===== config.mk =====
export PLATFORM = ihp-sg13g2
export DESIGN_NAME = sfx_scheduler
export DESIGN_NICKNAME = d
export VERILOG_FILES = /design/src/rtl/sfx_scheduler.sv
export SDC_FILE = /design/constraint.sdc
export NUM_CORES = 1
export LEC_CHECK = 0
export BUFFER_PORTS_ARGS = -buffer_cell sg13g2_buf_4
export CAP_MARGIN = 0
export CORE_UTILIZATION = 40
export CTS_CLUSTER_SIZE = 4
export DETAILED_ROUTE_END_ITERATION = 10
export PLACE_DENSITY = 0.59
export SETUP_SLACK_MARGIN = 0.5
export SLEW_MARGIN = 20
export SYNTH_ARGS = -nofsm -noshare
export SYNTH_HDL_FRONTEND = slang
export SYNTH_SLANG_ARGS = --single-unit
export TNS_END_PERCENT = 10

===== constraint.sdc =====
create_clock -name clock -period 2.65 [get_ports clock]
set_clock_uncertainty 0.15 [all_clocks]
set_input_delay 0 -clock clock [delete_from_list [all_inputs] [get_ports clock]]
set_output_delay 0 -clock clock [all_outputs]
set_load 0.02 [all_outputs]

===== src/rtl/sfx_scheduler.sv =====
// Sound-effect scheduler: fixed-priority preemptive arbitration of clip
// requests onto a shared audio ROM and codec write port at sample rate.
module sfx_scheduler #(
  parameter int NUM_REQ    = 4,
  parameter int ID_W       = 2,
  parameter int ADDR_W     = 14,
  parameter int ROM_W      = 8,
  parameter int GAIN       = 1000,
  parameter int SAMPLE_DIV = 1134,
  parameter logic [NUM_REQ*ADDR_W-1:0] CLIP_BASE =
    {14'd12288, 14'd8192, 14'd4096, 14'd0},
  parameter logic [NUM_REQ*ADDR_W-1:0] CLIP_LEN = {4{14'd4096}}
) (
  input  logic               clock,
  input  logic               reset_n,
  input  logic [NUM_REQ-1:0] req,
  output logic [ADDR_W-1:0]  rom_addr,
  input  logic [ROM_W-1:0]   rom_q,
  input  logic               write_ready,
  output logic               write,
  output logic [23:0]        sample,
  output logic               busy,
  output logic [ID_W-1:0]    active_id,
  output logic [NUM_REQ-1:0] done,
  output logic               overrun
);

  localparam int CNT_W = $clog2(SAMPLE_DIV);
  localparam logic signed [31:0] GAIN_S = 32'(GAIN);

  typedef enum logic [1:0] {
    IDLE,
    ADDR,
    DATA,
    PUSH
  } state_t;

  state_t             state;
  logic [CNT_W-1:0]   cnt;
  logic [NUM_REQ-1:0] pending;
  logic [ADDR_W-1:0]  offset;

  logic               tick;
  logic               any;
  logic [ID_W-1:0]    win;
  logic               retire;
  logic [ADDR_W-1:0]  cur_len;
  logic               pbusy;
  logic [ADDR_W-1:0]  poff;
  logic [NUM_REQ-1:0] pdone;
  logic               take;
  logic [ID_W-1:0]    nid;
  logic [ADDR_W-1:0]  noff;
  logic               nbusy;
  logic [ADDR_W-1:0]  naddr;
  logic [NUM_REQ-1:0] clr;
  logic signed [31:0] prod;

  assign tick = cnt == CNT_W'(SAMPLE_DIV - 1);
  assign any  = |pending;

  always_comb begin
    win = '0;
    for (int i = NUM_REQ - 1; i >= 0; i--) begin
      if (pending[i]) win = ID_W'(i);
    end
  end

  // A tick landing in PUSH retires the held sample as if accepted.
  always_comb begin
    retire  = (state == PUSH) && (write_ready || tick);
    cur_len = CLIP_LEN[active_id*ADDR_W +: ADDR_W];
    pbusy   = busy;
    poff    = offset;
    pdone   = '0;
    if (retire && busy) begin
      if (offset == cur_len - ADDR_W'(1)) begin
        pbusy            = 1'b0;
        pdone[active_id] = 1'b1;
      end else begin
        poff = offset + ADDR_W'(1);
      end
    end
  end

  always_comb begin
    take  = any && (!pbusy || win <= active_id);
    nid   = take ? win : active_id;
    noff  = take ? '0 : poff;
    nbusy = pbusy || take;
    naddr = CLIP_BASE[nid*ADDR_W +: ADDR_W] + noff;
    clr   = '0;
    if (tick && take) clr[win] = 1'b1;
  end

  assign prod =
    $signed({{(32-ROM_W){rom_q[ROM_W-1]}}, rom_q}) * GAIN_S;

  always_ff @(posedge clock or negedge reset_n) begin
    if (!reset_n) begin
      cnt       <= '0;
      pending   <= '0;
      state     <= IDLE;
      rom_addr  <= '0;
      sample    <= '0;
      write     <= 1'b0;
      busy      <= 1'b0;
      active_id <= '0;
      done      <= '0;
      overrun   <= 1'b0;
      offset    <= '0;
    end else begin
      cnt     <= tick ? '0 : cnt + CNT_W'(1);
      pending <= (pending & ~clr) | req;
      done    <= pdone;
      if (retire) begin
        write  <= 1'b0;
        busy   <= pbusy;
        offset <= poff;
        if (!write_ready) overrun <= 1'b1;
      end
      unique case (state)
        IDLE, PUSH: begin
          if (tick) begin
            active_id <= nid;
            offset    <= noff;
            busy      <= nbusy;
            if (nbusy) begin
              rom_addr <= naddr;
              state    <= ADDR;
            end else begin
              sample <= '0;
              write  <= 1'b1;
              state  <= PUSH;
            end
          end else if (retire) begin
            state <= IDLE;
          end
        end
        ADDR: state <= DATA;
        DATA: begin
          sample <= prod[23:0];
          write  <= 1'b1;
          state  <= PUSH;
        end
        default: state <= IDLE;
      endcase
    end
  end

endmodule


==> metrics, run 1 <==
DR WL/cell approximately 24 um; CTS Buf Count 17; Clock Sinks 69; register area share after synthesis 0.3813; clk slew on worst S/H paths around 0.030 ns; layout cell share with drive strength beyond 1 0.1118; peak supply drop 0.003122 V; Logic pwr share 0.229; diode count 0; total routed wirelength 18320 um; cell taking the most area after synthesis dfrbpq_1; grt ovf 0; final setup TNS 0 ns; Hold WC Path Type primary input to register; CTS tree done; CP Capture Type register; WS Path Type primary input to register; DIE AREA 0.03381 mm2; tap cell count 0; area delta synth->final 20.75%; via count of the first global-routing pass 4625; wire length of the first global-routing pass ~29000 um; synth top area cells dfrbpq_1 38%, o21ai_1 8.0%, nand2_1 6.2%, xnor2_1 6.1%, nor2_1 5.3%; total power 3.808 mW; Final Net Count 766; RSZ-0062 raised after global routing true; dpl cells about 720; Remaining DRCs 0; PnR worst setup slack 0.5745 ns; max-fanout violation count 1; Max Root-Sink Buffers 2; DR iter-0 viols 329; Worst Path Max Fanout 8; IO buf count 58; DIE WIDTH 183.9 um; initial core utilization 0.4054; WP data required 2.67 ns; IO Pins 62; GPL Wtd Cong 0.4789; Seq cells post-synth 69; P per Cell Area 355.7 mW/mm2; DR vias/cell a little over 6; sequential share of power 0.435; CP arrival 2.10 ns; Gate Count Post-Synth 650; Die H 183.9 um; clock power share 0.336; NetSw 0.9212 mW; Mapped Avg Cell Area around 14 um2; Yosys cell types 32; drt pass-1 iters 4; Hold WS 0.02782 ns; Max-slew headroom 0.8550; initial antenna violation count 0; Max Fclk 481.8 MHz; Pins Over Slew Limit 0; Worst R2R Setup Slack 0.64 ns; GRT Overall Usage 0.07408; Final Hold Viols 0; status complete, but fails checks; Final min period slightly above 2 ns; fin crit share 0.7832; fin cells 760; Pleak 759.9 nW; sw frac 0.2419; Least-Margin Pin Slew between 0.3 and 0.4 ns; DR vias about 4700; failing checks max-fanout violations; # fillers 1326; post-synthesis cell area ~0.009 mm2; Clk Latency, worst-skew pair roughly 0.3 ns; post-synth top area share 0.3813; Internal 2.886 mW; core area 0.02187 mm2; post-DP HPWL 14590 um; CTS root buf buf_8; Worst setup SP type primary input; number of max-cap violations 0; antenna viol nets, final 0; H-tree levels 4; DP Worst Slack 0.3343 ns; yosys warns 1; setup violators final 0; # rows 39; largest net degree at the start of global routing 17
## synthesized netlist by cell type
master,count
a221oi_1,15
nor2b_1,10
buf_8,2
o21ai_1,78
or3_1,1
nand4_1,9
and4_1,1
nor2_1,65
xor2_1,17
buf_2,13
a21oi_2,1
dfrbpq_1,69
a22oi_1,21
nand3b_1,4
inv_1,32
tielo,1
or4_1,3
a21o_1,14
nand2b_1,25
buf_1,36
buf_4,3
a21oi_1,37
nor4_1,2
and3_1,6
nand2_2,1
nand3_1,14
nor3_1,25
and2_1,12
mux2_1,6
xnor2_1,37
or2_1,14
nand2_1,76
## sequential cells by signal, indices dropped and copies added, names as in the netlist
name	flops
busy	1
active_id	2
overrun	1
write	1
cnt	11
rom_addr	14
state	2
done	4
offset	14
sample	15
pending	4
## final timing paths
kind	from	endpoint	depth (start not counted)
worst max-delay path	rom_q[7]	sample[16]	13
min in group asynchronous	reset_n	rom_addr[6]	2
worst min register to register	cnt[0]	cnt[0]	1
worst max register to register	cnt[7]	rom_addr[13]	12
max in group asynchronous	reset_n	sample[15]	5
worst min-delay path	rom_q[2]	sample[5]	4
## layout make-up
| class | count | area, um2 | area share |
|---|---|---|---|
| timing repair buffer | 134 | 1464 | 0.1368 |
| clock buffer | 17 | 749.3 | 0.07000 |
| inverter | 32 | 176.0 | 0.01644 |
| sequential | 69 | 3380 | 0.3158 |
| tie | 3 | 21.77 | 0.002034 |
| clock inverter | 11 | 59.88 | 0.005593 |
| multi-input combinational | 494 | 4854 | 0.4534 |
## power groups by stage
stage / clock network (mW) / registers, mW / logic (mW)
detailed placement: 0 / 1.67 / 0.864
floorplan: 0 / 1.71 / 0.496
CTS: 1.30 / 1.66 / 0.873
global route: 1.35 / 1.67 / 0.956
finish: 1.28 / 1.66 / 0.871
global placement: 0 / 1.67 / 0.852
## layer usage
metal | routed length (um) | track usage
Metal2 | 9879 | 0.1969
Metal3 | 7727 | 0.1091
Metal4 | 710 | 0
Metal5 | 4 | 0
## critical path: stages
cell and delay (ns):
dlygate4sd3_1 0.35, buf_4 0.11, buf_2 0.13, xor2_1 0.14
xnor2_1 0.12, xnor2_1 0.14, xnor2_1 0.13, a21oi_2 0.11
xor2_1 0.19, a221oi_1 0.14, or4_1 0.30, o21ai_1 0.12
a21o_1 0.12
## layout by cell type, fill, tap and decap left out, types with 21 or more instances in the layout
cell type and instances:
o21ai_1 78, nand2_1 76, dfrbpq_1 69, buf_1 65, nor2_1 64, buf_4 58
inv_1 42, xnor2_1 37, a21oi_1 36, nand2b_1 25, nor3_1 25, a22oi_1 21
## cell families after synthesis
| group | after synthesis | synth area share |
|---|---|---|
| AO/OA/AOI/OAI | 166 | 0.1897 |
| multiplexers | 6 | 0.01228 |
| AND/OR/NAND/NOR | 268 | 0.2548 |
| other | 1 | 0.0008187 |
| XOR/XNOR | 54 | 0.08842 |
| buffers and inverters | 86 | 0.07266 |
| flip-flops | 69 | 0.3813 |
## timing repair
action	CTS	global route
hold endpoints to repair	27	0
endpoints found under the setup margin	1	5
pin swaps	0	3
gates resized for setup	2	2
hold buffers	7	0
setup buffers	0	10
## per-stage QoR
stage / instance area (um2) / utilization
3_3_place_gp: 9683 / 0.4429
6_report: 10710 / 0.4896
2_1_floorplan: 8880 / -
4_1_cts: 10620 / 0.4859
5_1_grt: 10710 / 0.4896
3_5_place_dp: 9683 / 0.4429
(Power assumes the default switching activity.)
==> run 2: changes to the inputs <==
Settings changed: PLACE_DENSITY 0.59 to 0.61.
Clock period 2.65 ns to 1.7 ns, I/O delays scaled along.
==> run 2 against run 1 <==
Against the previous run:
- the run ends with max-fanout violations, negative setup slack unresolved
- critical endpoint is now rom_addr[13]
- register-to-register slack lost 0.73 ns
- worst hold slack better by 0.0033 ns
- clock power grew 55%
- utilization rose by 7.4 points
- critical path depth fell by 2
==> metrics, run 2 (synthesis results as in run 1) <==
DP Worst Slack -0.3301 ns; DIE AREA 0.03381 mm2; Largest regs sample: 15 flops, offset: 14 flops, rom_addr: 14 flops; DR iter-0 viols roughly 340; CP Capture Type register; # fillers 1250; Internal 4.656 mW; clock power share 0.322; DR vias/cell 5.731; peak supply drop roughly 0.025 V; wire length of the first global-routing pass 32850 um; clk slew on worst S/H paths 0.03 ns; post-DP HPWL between 15000 and 20000 um; initial core utilization 0.4054; diode count 0; DR WL/cell 21.93 um; Largest Register sample; P per Cell Area 500.8 mW/mm2; NetSw 1.519 mW; most common cell after layout, fill and taps aside buf_1; grt ovf 0; beginning of the critical path cnt[1]; CTS root buf buf_8; IO Pins 62; H-tree levels 4; layout cell share with drive strength beyond 1 0.1731; Pleak 676.5 nW; GPL Wtd Cong 0.5082; total routed wirelength around 20000 um; dpl cells 875; Logic pwr share 0.260; WP data required roughly 1.7 ns; Hold WS a little over 0.03 ns; setup violators final 17; DIE WIDTH 183.9 um; Worst setup SP type register; Final min period 1.791 ns; commonest cells after routing, fill and taps aside 193 x buf_1, 78 x o21ai_1, 67 x dfrbpq_1; final setup TNS -0.3818 ns; sw frac 0.2459; Reg area 0.003384 mm2; Pins Over Slew Limit 0; fin cells 930; RR Startpoint cnt[1]; via count of the first global-routing pass around 5300; Remaining DRCs 0; CTS tree done; GRT Overall Usage 0.08225; Hold WC Path Type primary input to register; Max-slew headroom 0.8953; WS Path Type register to register; # rows 39; area delta synth->final 39.09%; Least-Margin Pin Slew 0.2624 ns; Final Net Count 936; fin crit share 1.053; Max Fclk 558.4 MHz; status complete, but fails checks; IO buf count 58; max reg flops 15; Hold Path Origin rom_q[0]; Max Root-Sink Buffers 2; Clk Latency, worst-skew pair 0.29 ns; max-fanout violation count 1; sequential share of power 0.418; DR vias 5330; Die H ~180 um; CP arrival 1.82 ns; number of max-cap violations 0; drt pass-1 iters 5; area of the multi-input gates 0.004981 mm2; Clock Sinks 69; initial antenna violation count 0; antenna viol nets, final 0; largest net degree at the start of global routing 17; core area 0.02187 mm2; tap cell count 0; Final Hold Viols 0; Worst Path Max Fanout 6; failing checks max-fanout violations, negative setup slack; RSZ-0062 raised after global routing true; PnR worst setup slack -0.09081 ns; CTS Buf Count 17
run 2: power groups by stage:
| stage | logic [mW] | registers [mW] | clock network (mW) |
|---|---|---|---|
| floorplan | 0.797 | 2.66 | 0 |
| global placement | 1.49 | 2.59 | 0 |
| detailed placement | 1.52 | 2.60 | 0 |
| CTS | 1.56 | 2.58 | 2.02 |
| global route | 1.76 | 2.60 | 2.10 |
| finish | 1.60 | 2.58 | 1.99 |
run 2: critical path: stages, from the launching register on:
cell,delay [ns]
dfrbpq_1,0.17
or2_1,0.11
nor4_2,0.20
a21oi_2,0.14
nor3_2,0.11
and3_2,0.19
or2_1,0.09
and3_1,0.14
nor3_2,0.05
o21ai_1,0.09
a221oi_1,0.10
a21o_1,0.13
run 2: area by class of cell:
cell class	instances	share of cell area
clock buffers	17	0.06077
flip-flops and latches	69	0.2744
tie cells	3	0.001766
repair buffers	304	0.2396
inverters	32	0.01471
multi-input cells	494	0.4039
clock inverters	11	0.004856
run 2: final timing paths:
path,end,slack (ns),cells past startpoint
setup / recovery,rom_addr[13],-0.09,11
hold / removal,sample[3],0.03,5
setup reg to reg,rom_addr[13],-0.09,11
hold reg to reg,rom_addr[3],0.14,2
max in group asynchronous,offset[1],0.73,4
min in group asynchronous,rom_addr[7],0.14,2
run 2: repair_timing:
action	CTS	global route
endpoints found under the hold margin	21	0
hold buffers	7	0
pin swaps	23	29
resized for setup	27	32
setup endpoints to repair	63	66
setup buffers	12	8
run 2: per-stage QoR:
step | utilization | power, mW | cell area [um2]
final | 0.5639 | 6.175 | 12330
after global routing | 0.5639 | 6.464 | 12330
after CTS | 0.5555 | 6.156 | 12150
after detailed placement | 0.5033 | 4.119 | 11000
after global placement | 0.5033 | 4.080 | 11000
after floorplan | - | 3.455 | 9039
run 2: layer usage:
metal | vias to the layer above | routed length (um) | track usage
Metal2 | 2370 | 11410 | 0.2254
Metal5 | - | 0 | 0
Metal1 | 2807 | - | -
Metal3 | 153 | 8047 | 0.1130
Metal4 | 0 | 944 | 0.003864
==> run 3: changes to the inputs <==
Settings changed: REMOVE_ABC_BUFFERS set to 1, SLEW_MARGIN 20 to 0.
==> run 3 against run 2 <==
Against the previous run:
- the flow still finishes with violations (max-fanout violations, negative setup slack)
- sequential cell count did not move
- critical path depth is 6 higher
- via count rose by 4.6%
- final area rose by 2.0%
- total power rose by 0.34%
- combinational power about the same
- die area unchanged
- critical path type unchanged
==> metrics, run 3 (synthesis results as in run 1) <==
status complete, but fails checks; failing checks max-fanout violations, negative setup slack; clk slew on worst S/H paths 0.03 ns; CTS tree done; area of the multi-input gates 0.005002 mm2; setup violators final 26; max reg flops 15; core area 0.02187 mm2; DP Worst Slack -0.2996 ns; NetSw 1.537 mW; P per Cell Area 492.8 mW/mm2; clock power share 0.323; GRT Overall Usage 0.08313; Final Net Count 974; IO Pins a little over 60; CP arrival 1.79 ns; peak supply drop 0.01024 V; via count of the first global-routing pass 5372; Final Hold Viols 0; tap cell count 0; Pins Over Slew Limit 0; DIE WIDTH 183.9 um; diode count 0; number of max-cap violations 0; WS Path Type register to register; most common cell after layout, fill and taps aside buf_1; wire length of the first global-routing pass between 30000 and 40000 um; Remaining DRCs 0; CTS Buf Count 17; RSZ-0062 raised after global routing true; RR Startpoint cnt[8]; Die H 183.9 um; Min-Delay Endpoint sample[3]; Final min period 1.771 ns; layout cell share with drive strength beyond 1 0.1684; max-fanout violation count 1; Pleak 663.0 nW; post-layout util 0.5751; PnR worst setup slack -0.07140 ns; Reg area ~0.0034 mm2; worst-case reg-to-reg path depth 17; Hold WC Path Type primary input to register; total routed wirelength about 21000 um; Hold Crit Depth 5; grt ovf 0; beginning of the critical path cnt[8]; Max Root-Sink Buffers 2; sw frac 0.2480; DR vias/cell 5.759; Hold WS 0.04486 ns; fin crit share 1.042; CP Capture Type register; dpl cells 894; Logic pwr share 0.261; Least-Margin Pin Slew approximately 0.24 ns; Clk Latency, worst-skew pair 0.29 ns; DIE AREA 0.03381 mm2; area delta synth->final 41.83%; CTS root buf buf_8; r2r endpoint cnt[10]; Max-slew headroom 0.9043; total power about 6.2 mW; DR vias 5575; Largest Register sample; Hold Path Origin rom_q[0]; Internal 4.659 mW; post-DP HPWL between 15000 and 20000 um; antenna viol nets, final 0; H-tree levels 4; largest net degree at the start of global routing 17; initial core utilization 0.4054; Max Fclk about 560 MHz; fin cells 968; Largest regs sample: 15 flops, offset: 14 flops, rom_addr: 14 flops; WP data required 1.72 ns; Worst R2R Setup Slack -0.07 ns; Clock Sinks 69; IO buf count 58; # fillers 1238; sequential share of power 0.416; DR iter-0 viols 361; drt pass-1 iters 5; # rows 39; commonest cells after routing, fill and taps aside 234 x buf_1, 78 x o21ai_1, 69 x dfrbpq_1; DR WL/cell 21.88 um; GPL Wtd Cong 0.4930; Worst Path Max Fanout 3; initial antenna violation count 0; Worst setup SP type register
## run 3: cell types whose count changed in the layout (fill, tap and decap cells not counted), moves of 2 or more
cell      before  now
nor2b_1        8   10
and2_2         1    3
a21oi_1       35   33
and2_1        11    9
nor2b_2        2    0
nor2_2         8   16
dfrbpq_2       2    0
nand2b_1      22   24
nor2_1        57   49
dfrbpq_1      67   69
nand2b_2       3    1
buf_1        193  234
a21oi_2        3    5
## run 3: layout make-up
type | count | area share
clock buffer | 17 | 0.05960
multi-input combinational | 494 | 0.3978
timing repair buffer | 342 | 0.2531
tie | 3 | 0.001732
inverter | 32 | 0.01414
clock inverter | 11 | 0.004762
sequential | 69 | 0.2688
## run 3: worst max path at each step
| stage | slack, ns | endpoint |
|---|---|---|
| 3_5_place_dp | -0.30 | sample[16] |
| 5_1_grt | -0.19 | cnt[10] |
| 2_1_floorplan | -0.19 | rom_addr[13] |
| 4_1_cts | -0.02 | sample[15] |
| 3_3_place_gp | -0.27 | sample[16] |
| 6_report | -0.07 | cnt[10] |
## run 3: what timing repair did
| action | CTS | global route |
|---|---|---|
| gates resized for setup | 43 | 20 |
| hold buffers | 7 | 0 |
| setup buffers | 12 | 27 |
| endpoints found under the hold margin | 15 | 0 |
| endpoints found under the setup margin | 66 | 67 |
| cloned | 0 | 0 |
| pin swaps | 46 | 16 |
## run 3: power by group through the flow
stage / sequential (mW) / combinational, mW / clock, mW
2_1_floorplan: 2.71 / 0.621 / 0
3_3_place_gp: 2.60 / 1.51 / 0
3_5_place_dp: 2.60 / 1.55 / 0
4_1_cts: 2.58 / 1.59 / 2.03
5_1_grt: 2.60 / 1.76 / 2.09
6_report: 2.58 / 1.62 / 2.00
## run 3: metrics by stage
stage / TNS (ns) / instance area, um2
global route: -5.745 / 12570
finish: -0.7328 / 12570
floorplan: -2.090 / 8410
detailed placement: -5.244 / 11110
global placement: -4.487 / 11110
CTS: -0.06342 / 12300
## run 3: layer usage
metal / GRT usage / vias up / routed length [um]
Metal5: 0 / - / 21
Metal4: 0 / 2 / 903
Metal3: 0.1139 / 168 / 8194
Metal2: 0.2321 / 2525 / 12060
Metal1: - / 2880 / -
## run 3: worst max-delay path, cell delays in order, from the launching register on
cell,delay (ns)
dfrbpq_1,0.18
buf_1,0.07
buf_1,0.08
buf_1,0.08
buf_1,0.08
buf_1,0.07
buf_1,0.06
buf_1,0.06
buf_1,0.08
buf_1,0.07
buf_1,0.07
buf_1,0.06
buf_1,0.06
buf_1,0.07
buf_2,0.09
nand3_1,0.11
xor2_1,0.13
nor2_1,0.06
